This run uses the IHP SG13G2 PDK with a modified .lib file. The gates' delay, capacitance and power values were changed, so the results differ from those of the original IHP SG13G2. The other PDK files (.lef, .gds, wire RC) are unchanged.

### src/rtl/change_dispenser.sv
// Coin payout engine: pays a refund greedily from Rs5/Rs2/Rs1 hoppers with per-hopper inventory.
// Optional feature macro CHANGE_AUDIT_EN adds a running paid_total output.
module change_dispenser #(
  parameter int AMT_W        = 7,
  parameter int CNT_W        = 8,
  parameter int INIT_COUNT   = 20,
  parameter int PULSE_CYCLES = 2,
  parameter int GAP_CYCLES   = 1,
  parameter int LOW_THRESH   = 2
) (
  input  logic             clk,
  input  logic             reset,
  input  logic             refund_valid,
  input  logic [AMT_W-1:0] refund_amt,
  output logic             ready,
  output logic             eject_5,
  output logic             eject_2,
  output logic             eject_1,
  output logic             done,
  output logic [AMT_W-1:0] shortfall,
  input  logic             reload,
  input  logic [1:0]       reload_sel,
  input  logic [CNT_W-1:0] reload_cnt,
  output logic [2:0]       hopper_low
`ifdef CHANGE_AUDIT_EN
  ,
  output logic [15:0]      paid_total
`endif
);

  localparam int TMR_W = 8;

  typedef enum logic [2:0] {
    IDLE   = 3'd0,
    SELECT = 3'd1,
    PULSE  = 3'd2,
    GAP    = 3'd3,
    DONE   = 3'd4
  } state_t;

  state_t           state_q, state_d;
  logic [AMT_W-1:0] rem_q, rem_d;
  logic [2:0]       coin_q, coin_d;       // one-hot {Rs5,Rs2,Rs1}
  logic [TMR_W-1:0] timer_q, timer_d;
  logic [CNT_W-1:0] cnt5_q, cnt5_d, cnt2_q, cnt2_d, cnt1_q, cnt1_d;
  logic [AMT_W-1:0] shortfall_q, shortfall_d;
  logic             ready_q, ready_d;
  logic             done_q, done_d;
  logic [2:0]       eject_q, eject_d;
`ifdef CHANGE_AUDIT_EN
  logic [15:0]      paid_q, paid_d;
`endif

  function automatic logic [CNT_W-1:0] sat_add(input logic [CNT_W-1:0] a, input logic [CNT_W-1:0] b);
    logic [CNT_W:0] sum;
    sum = {1'b0, a} + {1'b0, b};
    if (sum[CNT_W]) begin
      sat_add = {CNT_W{1'b1}};
    end else begin
      sat_add = sum[CNT_W-1:0];
    end
  endfunction

  always_comb begin
    state_d     = state_q;
    rem_d       = rem_q;
    coin_d      = coin_q;
    timer_d     = timer_q;
    cnt5_d      = cnt5_q;
    cnt2_d      = cnt2_q;
    cnt1_d      = cnt1_q;
    shortfall_d = shortfall_q;
`ifdef CHANGE_AUDIT_EN
    paid_d      = paid_q;
`endif

    case (state_q)
      IDLE: begin
        if (refund_valid) begin
          rem_d       = refund_amt;
          shortfall_d = {AMT_W{1'b0}};
          state_d     = SELECT;
        end else begin
          state_d = IDLE;
        end
        // Reload is honoured in IDLE even when an accept happens in the same cycle.
        if (reload) begin
          case (reload_sel)
            2'b00:   cnt1_d = sat_add(cnt1_q, reload_cnt);
            2'b01:   cnt2_d = sat_add(cnt2_q, reload_cnt);
            2'b10:   cnt5_d = sat_add(cnt5_q, reload_cnt);
            default: cnt1_d = cnt1_q;
          endcase
        end else begin
          cnt1_d = cnt1_q;
        end
      end
      SELECT: begin
        timer_d = TMR_W'(PULSE_CYCLES - 1);
        if (rem_q == {AMT_W{1'b0}}) begin
          state_d = DONE;
        end else if (rem_q >= AMT_W'(5) && cnt5_q != {CNT_W{1'b0}}) begin
          rem_d   = rem_q - AMT_W'(5);
          cnt5_d  = cnt5_q - CNT_W'(1);
          coin_d  = 3'b100;
          state_d = PULSE;
`ifdef CHANGE_AUDIT_EN
          paid_d  = paid_q + 16'd5;
`endif
        end else if (rem_q >= AMT_W'(2) && cnt2_q != {CNT_W{1'b0}}) begin
          rem_d   = rem_q - AMT_W'(2);
          cnt2_d  = cnt2_q - CNT_W'(1);
          coin_d  = 3'b010;
          state_d = PULSE;
`ifdef CHANGE_AUDIT_EN
          paid_d  = paid_q + 16'd2;
`endif
        end else if (cnt1_q != {CNT_W{1'b0}}) begin
          rem_d   = rem_q - AMT_W'(1);
          cnt1_d  = cnt1_q - CNT_W'(1);
          coin_d  = 3'b001;
          state_d = PULSE;
`ifdef CHANGE_AUDIT_EN
          paid_d  = paid_q + 16'd1;
`endif
        end else begin
          shortfall_d = rem_q;
          state_d     = DONE;
        end
      end
      PULSE: begin
        if (timer_q == {TMR_W{1'b0}}) begin
          timer_d = TMR_W'(GAP_CYCLES - 1);
          state_d = GAP;
        end else begin
          timer_d = timer_q - TMR_W'(1);
        end
      end
      GAP: begin
        if (timer_q == {TMR_W{1'b0}}) begin
          state_d = SELECT;
        end else begin
          timer_d = timer_q - TMR_W'(1);
        end
      end
      DONE:    state_d = IDLE;
      default: state_d = IDLE;
    endcase

    ready_d = (state_d == IDLE);
    done_d  = (state_d == DONE);
    if (state_d == PULSE) begin
      eject_d = coin_d;
    end else begin
      eject_d = 3'b000;
    end
  end

  always_ff @(posedge clk) begin
    if (reset) begin
      state_q     <= IDLE;
      rem_q       <= {AMT_W{1'b0}};
      coin_q      <= 3'b000;
      timer_q     <= {TMR_W{1'b0}};
      cnt5_q      <= CNT_W'(INIT_COUNT);
      cnt2_q      <= CNT_W'(INIT_COUNT);
      cnt1_q      <= CNT_W'(INIT_COUNT);
      shortfall_q <= {AMT_W{1'b0}};
      ready_q     <= 1'b1;
      done_q      <= 1'b0;
      eject_q     <= 3'b000;
`ifdef CHANGE_AUDIT_EN
      paid_q      <= 16'd0;
`endif
    end else begin
      state_q     <= state_d;
      rem_q       <= rem_d;
      coin_q      <= coin_d;
      timer_q     <= timer_d;
      cnt5_q      <= cnt5_d;
      cnt2_q      <= cnt2_d;
      cnt1_q      <= cnt1_d;
      shortfall_q <= shortfall_d;
      ready_q     <= ready_d;
      done_q      <= done_d;
      eject_q     <= eject_d;
`ifdef CHANGE_AUDIT_EN
      paid_q      <= paid_d;
`endif
    end
  end

  assign ready     = ready_q;
  assign done      = done_q;
  assign shortfall = shortfall_q;
  assign eject_5   = eject_q[2];
  assign eject_2   = eject_q[1];
  assign eject_1   = eject_q[0];
  assign hopper_low = {cnt5_q <= CNT_W'(LOW_THRESH),
                       cnt2_q <= CNT_W'(LOW_THRESH),
                       cnt1_q <= CNT_W'(LOW_THRESH)};
`ifdef CHANGE_AUDIT_EN
  assign paid_total = paid_q;
`endif

endmodule

### config.mk
export PLATFORM = ihp-sg13g2
export DESIGN_NAME = change_dispenser
export DESIGN_NICKNAME = d
export VERILOG_FILES = /design/src/rtl/change_dispenser.sv
export SDC_FILE = /design/constraint.sdc
export NUM_CORES = 1
export LEC_CHECK = 0
export ABC_CLOCK_PERIOD_IN_PS = 2490
export BUFFER_PORTS_ARGS = -buffer_cell sg13g2_buf_2
export CAP_MARGIN = 20
export CORE_MARGIN = 35
export CORE_UTILIZATION = 35
export DETAILED_ROUTE_END_ITERATION = 8
export HOLD_SLACK_MARGIN = 0.1
export LIB_FILES = /design/modified/sg13g2_stdcell_typ_1p20V_25C.lib
export PLACE_DENSITY = 0.54
export SLEW_MARGIN = 0
export SYNTH_ARGS = -nofsm -noshare
export SYNTH_HDL_FRONTEND = slang
export SYNTH_SLANG_ARGS = --single-unit
### constraint.sdc
create_clock -name clk -period 2.49 [get_ports clk]
set_input_delay 0.6225 -clock clk [delete_from_list [all_inputs] [get_ports clk]]
set_output_delay 0.6225 -clock clk [all_outputs]
set_load 0.02 [all_outputs]
### ihp-sg13g2_excerpts/config.mk
# From ihp-sg13g2/config.mk (excerpt)
# The design's config.mk overrides what is set with ?=.
export DONT_USE_CELLS += \
sg13g2_lgcp_1 \
sg13g2_sighold \
sg13g2_slgcp_1 \
sg13g2_dfrbp_2
export IO_PLACER_V ?= Metal2
export IO_PLACER_H ?= Metal3
export MIN_ROUTING_LAYER    ?= Metal2
export MAX_ROUTING_LAYER    ?= Metal5
### ihp-sg13g2_excerpts/tech.lef
# From ihp-sg13g2/lef/sg13g2_tech.lef (excerpt)
LAYER Metal2
  TYPE ROUTING ;
  DIRECTION VERTICAL ;
  PITCH 0.48 ;
  WIDTH 0.20 ;
END Metal2
LAYER Metal3
  TYPE ROUTING ;
  DIRECTION HORIZONTAL ;
  PITCH 0.42 ;
  WIDTH 0.20 ;
END Metal3
LAYER Metal4
  TYPE ROUTING ;
  DIRECTION VERTICAL ;
  PITCH 0.48 ;
  WIDTH 0.20 ;
END Metal4
LAYER Metal5
  TYPE ROUTING ;
  DIRECTION HORIZONTAL ;
  PITCH 0.42 ;
  WIDTH 0.20 ;
END Metal5
# From ihp-sg13g2/lef/sg13g2_stdcell.lef (excerpt)
SITE CoreSite
  CLASS CORE ;
  SIZE 0.48 BY 3.78 ;
END CoreSite
### ihp-sg13g2_excerpts/setRC.tcl
# From ihp-sg13g2/setRC.tcl (excerpt)
# Resistance in kohm and capacitance in pF, per um of wire. Final timing uses extracted values instead.
set_layer_rc -layer Metal2 -resistance 2.53519E-03 -capacitance 1.69121E-04
set_layer_rc -layer Metal3 -resistance 1.54329E-03 -capacitance 1.82832E-04
set_layer_rc -layer Metal4 -resistance 6.31424E-04 -capacitance 1.66454E-04
set_layer_rc -layer Metal5 -resistance 6.84051E-04 -capacitance 8.57431E-05
set_wire_rc -signal -resistance 2.07259E-03 -capacitance 1.73072E-04
set_wire_rc -clock -resistance 2.48603E-03 -capacitance 1.44812E-04
### ihp-sg13g2_excerpts/modified/cells.lib
/* Modified .lib (not the original IHP SG13G2 values) */
/* An excerpt, not the whole library; the values are the modified ones that the flow read. Cells:
   for some kinds of gate, the type with the most total area after synthesis (run 1). It also covers
   part of the worst setup path after synthesis (run 1). Some of that path's arcs have their delay
   table, with only the index points near the path's slews and loads. Where several tables fit an
   arc's edges, the slowest sets its delay; tables that set no delay on this path are left out.
   Further tables are examples, with their first few index points only. Other cells, attributes and
   tables are omitted. */
/* /design/modified/sg13g2_stdcell_typ_1p20V_25C.lib (modified) */
library (sg13g2_stdcell_typ_1p20V_25C) {
  delay_model : table_lookup;
  capacitive_load_unit (1,pf);
  leakage_power_unit : "1pW";
  time_unit : "1ns";
  voltage_unit : "1V";
  nom_voltage : 1.2;
  power_lut_template (POWER_7x7ds1) {
    variable_1 : input_transition_time;
    variable_2 : total_output_net_capacitance;
  }
  lu_table_template (TIMING_DELAY_7x7ds1) {
    variable_1 : input_net_transition;
    variable_2 : total_output_net_capacitance;
  }
  power_lut_template (passive_POWER_7x1ds1) {
    variable_1 : input_transition_time;
  }
  cell (sg13g2_a21oi_1) {
    area : 9.072;
    cell_leakage_power : 74.41;
    pin (Y) {
      direction : "output";
      function : "!((A1*A2)+B1)";
      max_capacitance : 0.3;
      internal_power () {
        related_pin : "B1";
        rise_power (POWER_7x7ds1) {
          index_1 ("0.0186, 0.0966, 0.174");
          index_2 ("0.001, 0.0234");
          values ( \
            "0.00185202, 0.00222153", \
            "0.00180293, 0.00201601", \
            "0.0019301, 0.00195279" \
          );
        }
      }
    }
    pin (A1) {
      direction : "input";
      capacitance : 0.00295364;
    }
    pin (A2) {
      direction : "input";
      capacitance : 0.0029885;
    }
    pin (B1) {
      direction : "input";
      capacitance : 0.00282072;
    }
  }
  cell (sg13g2_a221oi_1) {
    area : 14.5152;
    pin (Y) {
      direction : "output";
      function : "!((A1*A2)+(B1*B2)+C1)";
      max_capacitance : 0.3;
      timing () {
        related_pin : "B2";
        timing_sense : negative_unate;
        timing_type : combinational;
        when : "(A1 * !A2 * B1 * !C1)";
        cell_rise (TIMING_DELAY_7x7ds1) {
          index_1 ("0.0186, 0.0966");
          index_2 ("0.001, 0.0234");
          values ( \
            "0.135243, 0.386694", \
            "0.171696, 0.425363" \
          );
        }
      }
    }
    pin (A1) {
      direction : "input";
      capacitance : 0.00290722;
    }
    pin (A2) {
      direction : "input";
      capacitance : 0.00294242;
    }
    pin (B1) {
      direction : "input";
      capacitance : 0.00286604;
    }
    pin (B2) {
      direction : "input";
      capacitance : 0.00296018;
    }
    pin (C1) {
      direction : "input";
      capacitance : 0.00279878;
    }
  }
  cell (sg13g2_a22oi_1) {
    area : 10.8486;
    pin (Y) {
      direction : "output";
      function : "!((A1*A2)+(B1*B2))";
      max_capacitance : 0.3;
      timing () {
        related_pin : "B1";
        timing_sense : negative_unate;
        timing_type : combinational;
        when : "(A1 * !A2)";
        cell_fall (TIMING_DELAY_7x7ds1) {
          index_1 ("0.0186, 0.0966, 0.174");
          index_2 ("0.001, 0.0234");
          values ( \
            "0.0495048, 0.166979", \
            "0.0819931, 0.213917", \
            "0.101744, 0.253709" \
          );
        }
      }
    }
    pin (A1) {
      direction : "input";
      capacitance : 0.00304154;
    }
    pin (A2) {
      direction : "input";
      capacitance : 0.00303378;
    }
    pin (B1) {
      direction : "input";
      capacitance : 0.00297711;
    }
    pin (B2) {
      direction : "input";
      capacitance : 0.00295508;
    }
  }
  cell (sg13g2_and2_1) {
    area : 9.072;
    cell_leakage_power : 56.4201;
    pin (X) {
      direction : "output";
      function : "(A*B)";
      max_capacitance : 0.3;
      timing () {
        related_pin : "A";
        timing_sense : positive_unate;
        timing_type : combinational;
        cell_rise (TIMING_DELAY_7x7ds1) {
          index_1 ("0.0186, 0.0966");
          index_2 ("0.001, 0.0234");
          values ( \
            "0.0735902, 0.149941", \
            "0.109321, 0.186752" \
          );
        }
      }
    }
    pin (A) {
      direction : "input";
      capacitance : 0.00340703;
    }
    pin (B) {
      direction : "input";
      capacitance : 0.0033984;
    }
  }
  cell (sg13g2_buf_1) {
    area : 7.2576;
    cell_leakage_power : 77.2219;
    pin (X) {
      direction : "output";
      function : "A";
      max_capacitance : 0.3;
    }
    pin (A) {
      direction : "input";
      capacitance : 0.00289714;
    }
  }
  cell (sg13g2_buf_4) {
    area : 14.5152;
    pin (X) {
      direction : "output";
      function : "A";
      max_capacitance : 1.2;
      timing () {
        related_pin : "A";
        timing_sense : positive_unate;
        timing_type : combinational;
        cell_fall (TIMING_DELAY_7x7ds1) {
          index_1 ("0.0186, 0.0966");
          index_2 ("0.001, 0.0936, 0.156");
          values ( \
            "0.0599468, 0.12158, 0.155577", \
            "0.0958513, 0.158453, 0.1926" \
          );
        }
      }
    }
    pin (A) {
      direction : "input";
      capacitance : 0.00473875;
    }
  }
  cell (sg13g2_dfrbpq_1) {
    area : 48.9888;
    cell_leakage_power : 285.889;
    pin (Q) {
      direction : "output";
      function : "IQ";
      max_capacitance : 0.3;
      timing () {
        related_pin : "CLK";
        timing_sense : non_unate;
        timing_type : rising_edge;
        cell_rise (TIMING_DELAY_7x7ds1) {
          index_1 ("0.0186, 0.0966, 0.174");
          index_2 ("0.001, 0.0234");
          values ( \
            "0.154749, 0.21934", \
            "0.191944, 0.257105", \
            "0.217356, 0.282398" \
          );
        }
      }
    }
    pin (CLK) {
      direction : "input";
      capacitance : 0.00254811;
      internal_power () {
        rise_power (passive_POWER_7x1ds1) {
          index_1 ("0.0186, 0.0966");
          values ( \
            "0.00817463, 0.00788877" \
          );
        }
      }
    }
    pin (D) {
      direction : "input";
      capacitance : 0.00130605;
    }
    pin (RESET_B) {
      direction : "input";
      capacitance : 0.00467973;
    }
    ff (IQ,IQN) {
      clear : "RESET_B'";
      clocked_on : "CLK";
      next_state : "D";
    }
  }
  cell (sg13g2_inv_1) {
    area : 5.4432;
    cell_leakage_power : 40.322;
    pin (Y) {
      direction : "output";
      function : "!(A)";
      max_capacitance : 0.3;
      timing () {
        related_pin : "A";
        timing_sense : negative_unate;
        timing_type : combinational;
        cell_rise (TIMING_DELAY_7x7ds1) {
          index_1 ("0.0186, 0.0966, 0.174");
          index_2 ("0.001, 0.0234");
          values ( \
            "0.0166574, 0.0687665", \
            "0.0322651, 0.103177", \
            "0.040062, 0.130434" \
          );
        }
      }
    }
    pin (A) {
      direction : "input";
      capacitance : 0.00278143;
    }
  }
  cell (sg13g2_mux2_1) {
    area : 18.144;
    cell_leakage_power : 100.999;
    pin (X) {
      direction : "output";
      function : "(!S*A0)+(S*A1)";
      max_capacitance : 0.3;
      timing () {
        related_pin : "A0";
        timing_sense : positive_unate;
        timing_type : combinational;
        cell_rise (TIMING_DELAY_7x7ds1) {
          index_1 ("0.0186, 0.0966, 0.174");
          index_2 ("0.001, 0.0234, 0.039");
          values ( \
            "0.099536, 0.188509, 0.244435", \
            "0.144279, 0.233672, 0.289719", \
            "0.174726, 0.265244, 0.321472" \
          );
        }
      }
    }
    pin (A0) {
      direction : "input";
      capacitance : 0.00330885;
    }
    pin (A1) {
      direction : "input";
      capacitance : 0.00343269;
    }
    pin (S) {
      direction : "input";
      capacitance : 0.00600987;
    }
  }
  cell (sg13g2_nand2_1) {
    area : 7.2576;
    cell_leakage_power : 53.6221;
    pin (Y) {
      direction : "output";
      function : "!(A*B)";
      max_capacitance : 0.3;
    }
    pin (A) {
      direction : "input";
      capacitance : 0.00334768;
    }
    pin (B) {
      direction : "input";
      capacitance : 0.00345462;
    }
  }
  cell (sg13g2_nand2b_2) {
    area : 14.5152;
    pin (Y) {
      direction : "output";
      function : "!(!A_N*B)";
      max_capacitance : 0.6;
      timing () {
        related_pin : "A_N";
        timing_sense : positive_unate;
        timing_type : combinational;
        cell_fall (TIMING_DELAY_7x7ds1) {
          index_1 ("0.0186, 0.0966");
          index_2 ("0.001, 0.0468");
          values ( \
            "0.0766344, 0.171292", \
            "0.111372, 0.206234" \
          );
        }
      }
    }
    pin (A_N) {
      direction : "input";
      capacitance : 0.00255163;
    }
    pin (B) {
      direction : "input";
      capacitance : 0.00651417;
    }
  }
  cell (sg13g2_nor2_1) {
    area : 7.2576;
    cell_leakage_power : 45.6079;
    pin (Y) {
      direction : "output";
      function : "!(A+B)";
      max_capacitance : 0.3;
      internal_power () {
        related_pin : "B";
        rise_power (POWER_7x7ds1) {
          index_1 ("0.0186, 0.0966");
          index_2 ("0.001, 0.0234");
          values ( \
            "0.00182498, 0.00216632", \
            "0.00175682, 0.00195938" \
          );
        }
      }
    }
    pin (A) {
      direction : "input";
      capacitance : 0.00334475;
    }
    pin (B) {
      direction : "input";
      capacitance : 0.00321097;
    }
  }
  cell (sg13g2_nor4_2) {
    area : 21.7728;
    pin (Y) {
      direction : "output";
      function : "!(A+B+C+D)";
      max_capacitance : 0.6;
      timing () {
        related_pin : "D";
        timing_sense : negative_unate;
        timing_type : combinational;
        cell_rise (TIMING_DELAY_7x7ds1) {
          index_1 ("0.0186, 0.0966");
          index_2 ("0.001, 0.0468");
          values ( \
            "0.0616432, 0.336515", \
            "0.0856718, 0.361876" \
          );
        }
      }
    }
    pin (A) {
      direction : "input";
      capacitance : 0.00633477;
    }
    pin (B) {
      direction : "input";
      capacitance : 0.00628888;
    }
    pin (C) {
      direction : "input";
      capacitance : 0.00623927;
    }
    pin (D) {
      direction : "input";
      capacitance : 0.00608737;
    }
  }
  cell (sg13g2_o21ai_1) {
    area : 9.072;
    cell_leakage_power : 64.5864;
    pin (Y) {
      direction : "output";
      function : "!((A1+A2)*B1)";
      max_capacitance : 0.3;
      timing () {
        related_pin : "A1";
        timing_sense : negative_unate;
        timing_type : combinational;
        cell_rise (TIMING_DELAY_7x7ds1) {
          index_1 ("0.0186, 0.0966, 0.174");
          index_2 ("0.001, 0.0234, 0.039");
          values ( \
            "0.0588205, 0.196792, 0.291266", \
            "0.0839065, 0.225308, 0.320031", \
            "0.100218, 0.249713, 0.344783" \
          );
        }
      }
    }
    pin (A1) {
      direction : "input";
      capacitance : 0.00367499;
    }
    pin (A2) {
      direction : "input";
      capacitance : 0.00364125;
    }
    pin (B1) {
      direction : "input";
      capacitance : 0.0034985;
    }
  }
  cell (sg13g2_or2_1) {
    area : 9.072;
    cell_leakage_power : 70.0859;
    pin (X) {
      direction : "output";
      function : "(A+B)";
      max_capacitance : 0.3;
    }
    pin (A) {
      direction : "input";
      capacitance : 0.00244406;
    }
    pin (B) {
      direction : "input";
      capacitance : 0.00227415;
    }
  }
  cell (sg13g2_or3_1) {
    area : 12.7008;
    pin (X) {
      direction : "output";
      function : "(A+B+C)";
      max_capacitance : 0.3;
      timing () {
        related_pin : "B";
        timing_sense : positive_unate;
        timing_type : combinational;
        cell_rise (TIMING_DELAY_7x7ds1) {
          index_1 ("0.0966, 0.174, 0.3294");
          index_2 ("0.001, 0.0234");
          values ( \
            "0.109921, 0.183317", \
            "0.137913, 0.212705", \
            "0.178604, 0.25594" \
          );
        }
      }
    }
    pin (A) {
      direction : "input";
      capacitance : 0.00256829;
    }
    pin (B) {
      direction : "input";
      capacitance : 0.00250235;
    }
    pin (C) {
      direction : "input";
      capacitance : 0.00237905;
    }
  }
  cell (sg13g2_tiehi) {
    area : 7.2576;
    cell_leakage_power : 37.743;
    pin (L_HI) {
      direction : "output";
      function : "1";
    }
  }
  cell (sg13g2_xnor2_1) {
    area : 14.5152;
    cell_leakage_power : 144.128;
    pin (Y) {
      direction : "output";
      function : "!(A^B)";
      max_capacitance : 0.3;
      timing () {
        related_pin : "A";
        timing_sense : non_unate;
        timing_type : combinational;
        cell_rise (TIMING_DELAY_7x7ds1) {
          index_1 ("0.0186, 0.0966, 0.174");
          index_2 ("0.001, 0.0234");
          values ( \
            "0.0495005, 0.169638", \
            "0.0745634, 0.198911", \
            "0.090133, 0.224194" \
          );
        }
      }
    }
    pin (A) {
      direction : "input";
      capacitance : 0.00517205;
    }
    pin (B) {
      direction : "input";
      capacitance : 0.00468125;
    }
  }
}
Results with the modified .lib:
=== Word level (Yosys, flattened, before mapping) ===
Index checks and enable logic that the tools add are counted.

* Reductions and logical operators: 19
* Bitwise gates (word level): 1
* Equality and inequality tests: 21
* $lt $le $gt $ge: 5
* Multiplexer cells: 49
* $add $sub $neg: 10

{| class="wikitable"
|+ Operator list
! operator !! count
|-
| $mux W8 || 20
|-
| $mux W7 || 10
|-
| $pmux W8 S2 || 3
|-
| $mux W3 || 11
|-
| $sub A8 B1 Y8 const B || 4
|-
| $pmux W7 S2 || 2
|-
| $add A8 B8 Y9 || 3
|-
| $le A8 B2 Y1 const B || 3
|-
| $pmux W8 S3 || 1
|-
| $reduce_bool A8 Y1 || 3
|-
| $ne A2 B2 Y1 const B || 10
|-
| $pmux W3 S4 || 1
|-
| $reduce_and A6 Y1 || 2
|-
| $eq A3 B2 Y1 const B || 3
|-
| $logic_not A8 Y1 || 1
|-
| $ge A7 B2 Y1 const B || 1
|-
| $ge A7 B3 Y1 const B || 1
|-
| $logic_not A7 Y1 || 1
|-
| $reduce_and A7 Y1 || 1
|-
| $sub A7 B1 Y7 const B || 1
|-
| $sub A7 B2 Y7 const B || 1
|-
| $sub A7 B3 Y7 const B || 1
|-
| $logic_not A3 Y1 || 2
|-
| $ne A2 B1 Y1 const B || 3
|-
| other kinds (15) || 16
|}

* Input port bits: 21
* Register bits after elaboration: 57
* Output and inout port bits: 15

=== Longest topological paths before layout ===
Gate-level depths: netlist (run 1).

* Word-level depth: 9
* Gate-level depth with buffers: 11

=== Least setup slack after synthesis (run 1) ===
Ideal clock, no wire load.

* Kind: input -> register
* Start point: input port reload_cnt[1]
* End point: register cnt5_q[5]
* Buffers on the path: 1
* Stages on the path: 9
* Path slack: 0.586 ns
* Data arrival time: 1.757 ns
* Required time: 2.343 ns
* Cells stage by stage: buf_4 a22oi_1 or3_1 a22oi_1 a221oi_1 a21oi_1 nand2b_2 nor4_2 a221oi_1

* Longest elaborated chain between the ends: 5

{| class="wikitable"
|+ RTL lines
! element !! line !! source
|-
| from (decl) || 23 || <nowiki>input logic [CNT_W-1:0] reload_cnt,</nowiki>
|-
| $add A8 B8 Y9 || 56 || <nowiki>sum = {1'b0, a} + {1'b0, b};</nowiki>
|-
| $mux W8 || 57 || <nowiki>if (sum[CNT_W]) begin</nowiki>
|-
| $mux W8 || 88 || <nowiki>case (reload_sel)</nowiki>
|-
| $mux W8 || 87 || <nowiki>if (reload) begin</nowiki>
|-
| $pmux W8 S2 || 77 || <nowiki>case (state_q)</nowiki>
|-
| to (signal assigned) || 165 || <nowiki>cnt5_q <= CNT_W'(INIT_COUNT);</nowiki>
|-
| to (signal assigned) || 180 || <nowiki>cnt5_q <= cnt5_d;</nowiki>
|-
| to (decl) || 45 || <nowiki>logic [CNT_W-1:0] cnt5_q, cnt5_d, cnt2_q, cnt2_d, cnt1_q, cnt1_d;</nowiki>
|}

Every way passes these cells. The select of a mux whose other input is x is not followed.
A chain may end at the register's enable or synchronous reset.

=== Worst setup path after layout (run 1) ===
Same ends and word-level chain as after synthesis.

=== Cells and area after synthesis (run 1), for the excerpt's cell types ===
{| class="wikitable"
|+ Instances and area
! library cell !! count !! area (um2)
|-
| dfrbpq_1 || 56 || 2743.4
|-
| a21oi_1 || 57 || 517.1
|-
| nor2_1 || 70 || 508.0
|-
| o21ai_1 || 56 || 508.0
|-
| xnor2_1 || 30 || 435.5
|-
| nand2_1 || 54 || 391.9
|-
| a221oi_1 || 18 || 261.3
|-
| a22oi_1 || 17 || 184.4
|-
| inv_1 || 29 || 157.9
|-
| and2_1 || 16 || 145.2
|-
| nor4_2 || 6 || 130.6
|-
| buf_1 || 17 || 123.4
|-
| buf_4 || 8 || 116.1
|-
| or2_1 || 8 || 72.6
|-
| or3_1 || 3 || 38.1
|-
| mux2_1 || 2 || 36.3
|-
| nand2b_2 || 1 || 14.5
|-
| tiehi || 1 || 7.3
|-
| types not in the excerpt (22) || 149 || 1620.3
|-
| all cells || 598 || 8011.7
|}

=== Worst setup path after synthesis (run 1), arc by arc ===
Ideal clock, no wire load.

* Kind: input -> register
* Arrival at the input port: 0.6225 ns

{| class="wikitable"
|+ Arcs
! library cell !! arc !! transitions !! input slew (ns) !! load capacitance (pF) !! arc delay (ns)
|-
| buf_4 || A->X || fall->fall || 0.0000 || 0.0327 || 0.0724
|-
| a22oi_1 || A2->Y || fall->rise || 0.0373 || 0.0083 || 0.1407
|-
| or3_1 || B->X || rise->rise || 0.1380 || 0.0065 || 0.1431
|-
| a22oi_1 || B1->Y || rise->fall || 0.0447 || 0.0029 || 0.0707
|-
| a221oi_1 || B2->Y || fall->rise || 0.0791 || 0.0053 || 0.2124
|-
| a21oi_1 || B1->Y || rise->fall || 0.1736 || 0.0025 || 0.0785
|-
| nand2b_2 || A_N->Y || fall->fall || 0.0697 || 0.0187 || 0.1361
|-
| nor4_2 || D->Y || fall->rise || 0.0733 || 0.0117 || 0.1429
|-
| a221oi_1 || A1->Y || rise->fall || 0.1619 || 0.0013 || 0.1381
|}

* Data arrival time: 1.7574 ns
* Required time: 2.3435 ns
* Path slack: 0.5861 ns

Results with the modified .lib:
==> metrics, run 1 <==
n_taps=0; synth unique cells=40; VDD IR max=0.0150 V; Post-Layout Cell Count=687; Area contributors post-synth=dfrbpq_1 34%, a21oi_1 6.5%, nor2_1 6.3%; total track usage=4.78%; period utilisation layout=85.0%; total gr overflow=0; placed cell areas=8460 um2; LEAKAGE=558 nW; Die Ht=221 um; power per cell area=384 nW/um2; fin util=38.9%; max_cap viols=0; fraction of layout cells with a size suffix above 1=9.46%; Routed WL per cell=25.7 um; worst endpoint required time=2.53 ns; Fmax achieved=472 MHz; CTS Buf Count=9; row count=39; clk root buf=buf_8; post-synthesis sequential area ratio=34.2%; CTS tree=done; Overall Power=3.33 mW; CTS sink count=56; first-pass GRT wire length=27500 um; status=complete, no violations; vias=4236; Ant. Diodes=0; final WL=17600 um; Worst Skew=0.00268 ns; CTS Hold Bufs=0; Ys Warns=1; Skew-Pair Late Insertion Delay=0.18 ns; Worst-path clk slew=0.03 ns; count leader, synth=nor2_1; dpl cells=678; Layout area overhead=8.27%; H-tree depth=3; Die ar.=49000 um2; Final ANT Viol Nets=0; vias per cell=6.17; RSZ-0062 raised after global routing=no; initial antenna violation count=0; Final TNS setup=0 ns; placer congestion estimate=0.492; max-fanout violation count=0; Final min period=2.12 ns; vias in the first global route=4278; #FFs+latches synth=56; starting density of the core=35.9%; DRT Pass-1 Iters=4; cell taking the most area after synthesis=dfrbpq_1; core area=22300 um2; setup bufs post-CTS=0; initial drt markers=191; Worst-Margin Slew=0.584 ns; nets=710; CP max FO=6; I/O Pins=36; drc violations=0; CP Capture Type=register; max_slew headroom=76.7%; Buffers on Ports=35; mean post-synth cell area=13.4 um2; Cells after Synth=598; Mapped Area=8010 um2; Slew Viols, Final=0; DPL Wire Length=14200 um; largest net degree at the start of global routing=9; Setup violations, final=0; synth cell count leaders=70 x nor2_1, 57 x a21oi_1, 56 x dfrbpq_1, 56 x o21ai_1, 54 x nand2_1; Worst EP arrival=2.15 ns; top cell type's share of synthesized area=34.2%; PostCTS Resize Cnt=0; critical path type=primary input to register; CP Launch Type=primary input; Top FF cell, synth=dfrbpq_1; Die X=221 um; final hold vios=0; post-route cell area=8670 um2; worst min path class=register to register; Max Buffers Root-to-Sink=2
## metal layers
metal | track usage [%] | wire length (um)
Metal2 | 11.3 | 8970
Metal3 | 8.12 | 8210
Metal5 | 0 | 1
Metal4 | 0 | 462
## cell type report
class	count	area, um2
tie	56	406
inverter	30	165
fill	1509	13600
sequential	56	2740
timing repair buffer	68	559
multi-input combinational	468	4590
clock buffer	9	212
## path summary, 6_finish.rpt
| path | slack, ns | cells after the start | to | startpoint |
|---|---|---|---|---|
| min | 0.29 | 2 | timer_q[7] | timer_q[7] |
| max | 0.37 | 10 | cnt5_q[5] | reload_cnt[1] |
| min reg2reg | 0.29 | 2 | timer_q[7] | timer_q[7] |
| max reg2reg | 0.47 | 8 | shortfall[0] | cnt2_q[3] |
## metrics by stage
stage | hold slack (ns) | setup slack, ns
after floorplan | 0.263 | 0.586
after global placement | 0.277 | 0.262
after detailed placement | 0.286 | 0.218
after CTS | 0.295 | 0.417
after global routing | 0.317 | 0.216
final | 0.291 | 0.372
## cells in the final DEF (no fill, tap or decap), drive strengths merged
master  count
buf        77
nand3b      5
nor4       18
and2       16
or3         3
a21oi      59
inv        30
nor3       25
and3        5
nor2       72
dfrbpq     56
a22oi      17
o21ai      56
nand4       4
xnor2      30
nand2b     24
nand2      56
a221oi     18
nor2b       6
or4         2
a21o        6
mux2        2
xor2        3
tiehi      56
nand3      33
or2         8
## state kept, by name, summed over array words and instances (netlist names)
name,cells
timer_q,8
ready,1
eject_q,3
state_q,3
cnt5_q,8
cnt1_q,8
shortfall,7
coin_q,3
rem_q,7
cnt2_q,8
## cells by family after synthesis
kind of cell	count (synthesis)	synth area share, %
and+or+nand+nor	277	31.2
xor gates and xnor gates	33	5.98
AOI/OAI and AO/OA	156	19.7
muxes	2	0.453
DFF	56	34.2
buffers and inverters	73	8.40
other	1	0.0906
## worst max-delay path: stages
cell and delay, ns:
buf_2 0.08, buf_1 0.13, a22oi_1 0.19, or3_1 0.16, a22oi_1 0.10, a221oi_1 0.27, a21oi_1 0.10, nand2b_2 0.16
nor4_2 0.19, a221oi_1 0.16
## power breakdown
group | switching, mW | internal, mW
Sequential | 0.179 | 1.12
Combinational | 1.01 | 0.498
Clock | 0.228 | 0.304
Total | 1.41 | 1.92
Power figures use the tool's default switching activity.
==> run 2, diff against run 1 <==
Settings changed: ABC_AREA from default to 1, CORE_UTILIZATION 35 to 60, HOLD_SLACK_MARGIN 0.1 to default, PLACE_DENSITY 0.54 to 0.84.
Results with the modified .lib:
==> metrics, run 2 <==
status=complete, no violations; core area=11800 um2; placer congestion estimate=0.473; Final min period=1.93 ns; Place WS=0.524 ns; Worst EP arrival=2.03 ns; initial drt markers=222; Final ANT Viol Nets=0; CTS sink count=56; PostCTS Resize Cnt=0; DPL Wire Length=11800 um; CTS Buf Count=9; CTS Hold Bufs=0; Final TNS setup=0 ns; period utilisation layout=77.7%; VDD IR max=0.00892 V; total track usage=5.75%; Mapped Area=7550 um2; DRT Pass-1 Iters=4; #FFs+latches synth=56; Worst Skew=0.00976 ns; Max Buffers Root-to-Sink=2; CP Launch Type=register; LEAKAGE=155 nW; Worst-path clk slew=0.05 ns; Layout area overhead=11.3%; Ys Warns=1; max_slew headroom=85.9%; setup bufs post-CTS=0; count leader, synth=nand2_1; fraction of layout cells with a size suffix above 1=8.99%; clk root buf=buf_4; most frequent cells in the layout=183 x nand2_1, 84 x inv_1, 56 x nor2_1, 56 x dfrbpq_1, 56 x tiehi; initial antenna violation count=0; H-tree depth=3; Fmax achieved=517 MHz; final WL=14200 um; Final Hold Slack=0.304 ns; starting density of the core=63.8%; total gr overflow=0; vias in the first global route=3932; Cells after Synth=642; CTS tree=done; worst endpoint required time=2.59 ns; Area contributors post-synth=dfrbpq_1 36%, nand2_1 18%, o21ai_1 6.5%; Ant. Diodes=0; vias=4047; mean post-synth cell area=11.8 um2; Setup violations, final=0; synth cell count leaders=183 x nand2_1, 84 x inv_1, 56 x dfrbpq_1, 56 x nor2_1, 54 x o21ai_1; CP max FO=8; Worst-Margin Slew=0.354 ns; largest net degree at the start of global routing=9; synth unique cells=28; max_cap viols=0; Slew Viols, Final=0; worst setup margin=0.556 ns; post-synthesis sequential area ratio=36.3%; Die ar.=33200 um2; Die Ht=182 um; Top FF cell, synth=dfrbpq_1; top cell type's share of synthesized area=36.3%; max-fanout violation count=0; Skew-Pair Late Insertion Delay=0.24 ns; vias per cell=5.43; nets=768; row count=28; RSZ-0062 raised after global routing=no; commonest non-fill, non-tap cell in the layout=nand2_1; final hold vios=0; cell taking the most area after synthesis=dfrbpq_1; Die X=182 um; CP Capture Type=register; drc violations=0; Routed WL per cell=19.1 um; critical path type=register to register; n_taps=0; setup slack, reg-to-reg=0.56 ns; first-pass GRT wire length=23100 um; worst min path class=register to register; # fillers=633; I/O Pins=36; power per cell area=397 nW/um2; Buffers on Ports=35
## run 2: cell types whose count changed after synthesis, moves of 11 or more
cell,delta
nor2_1,-14
nand3_1,+16
and2_1,-16
a221oi_1,-18
nor3_1,-14
a21oi_1,-26
nand2_1,+129
a22oi_1,-15
xor2_1,+11
inv_1,+55
xnor2_1,-17
## run 2: power breakdown
part	switching, mW	internal, mW	total, mW
Sequential	0.175	1.17	1.35
Clock	0.189	0.152	0.341
Combinational	1.13	0.514	1.64
## run 2: path summary, 6_finish.rpt
check	cells past startpoint	start	to
worst max-delay path	13	cnt2_q[1]	shortfall[3]
worst min-delay path	2	timer_q[6]	timer_q[6]
worst max register to register	13	cnt2_q[1]	shortfall[3]
worst min register to register	2	timer_q[6]	timer_q[6]
## run 2: metal layers
metal | track usage (%) | part of all wire [%] | wire, um
Metal2 | 14.7 | 54 | 7740
Metal3 | 8.85 | 41 | 5900
Metal5 | 0 | 0 | 0
Metal4 | 0 | 4.1 | 582
## run 2: per-stage QoR
stage	std cells	power (mW)	utilization [%]	instance area (um2)
6_report	745	3.33	71.0	8410
3_3_place_gp	736	2.92	69.9	8280
5_1_grt	745	3.62	71.0	8410
2_1_floorplan	697	2.60	-	7950
3_5_place_dp	736	2.99	69.9	8280
4_1_cts	745	3.34	71.0	8410
## run 2: kinds of logic after synthesis
logic type                share of synthesized area, %
and+or+nand+nor                                   37.8
other                                           0.0961
DFF                                               36.3
xor gates and xnor gates                          5.19
AOI/OAI and AO/OA                                 11.6
buffers and inverters                             9.01
## run 2: final cells by class
type,count,area [um2],share of cell area [%]
multi-input cells,476,4120,49.0
flip-flops and latches,56,2740,32.6
inverters,93,541,6.43
repair buffers,55,463,5.50
clock buffers,9,131,1.55
tie cells,56,406,4.83
## run 2: critical path, cell delays in order, from the launching register on
cell and delay, ns:
dfrbpq_1 0.24, inv_4 0.03, nand2_2 0.06, nor2_2 0.08, nand3_1 0.16, nor2_2 0.11, nand2_2 0.09, o21ai_1 0.25
nand2_2 0.09, nand2_1 0.07, nand3b_1 0.32, inv_2 0.13, nand3_1 0.08, a21oi_1 0.09
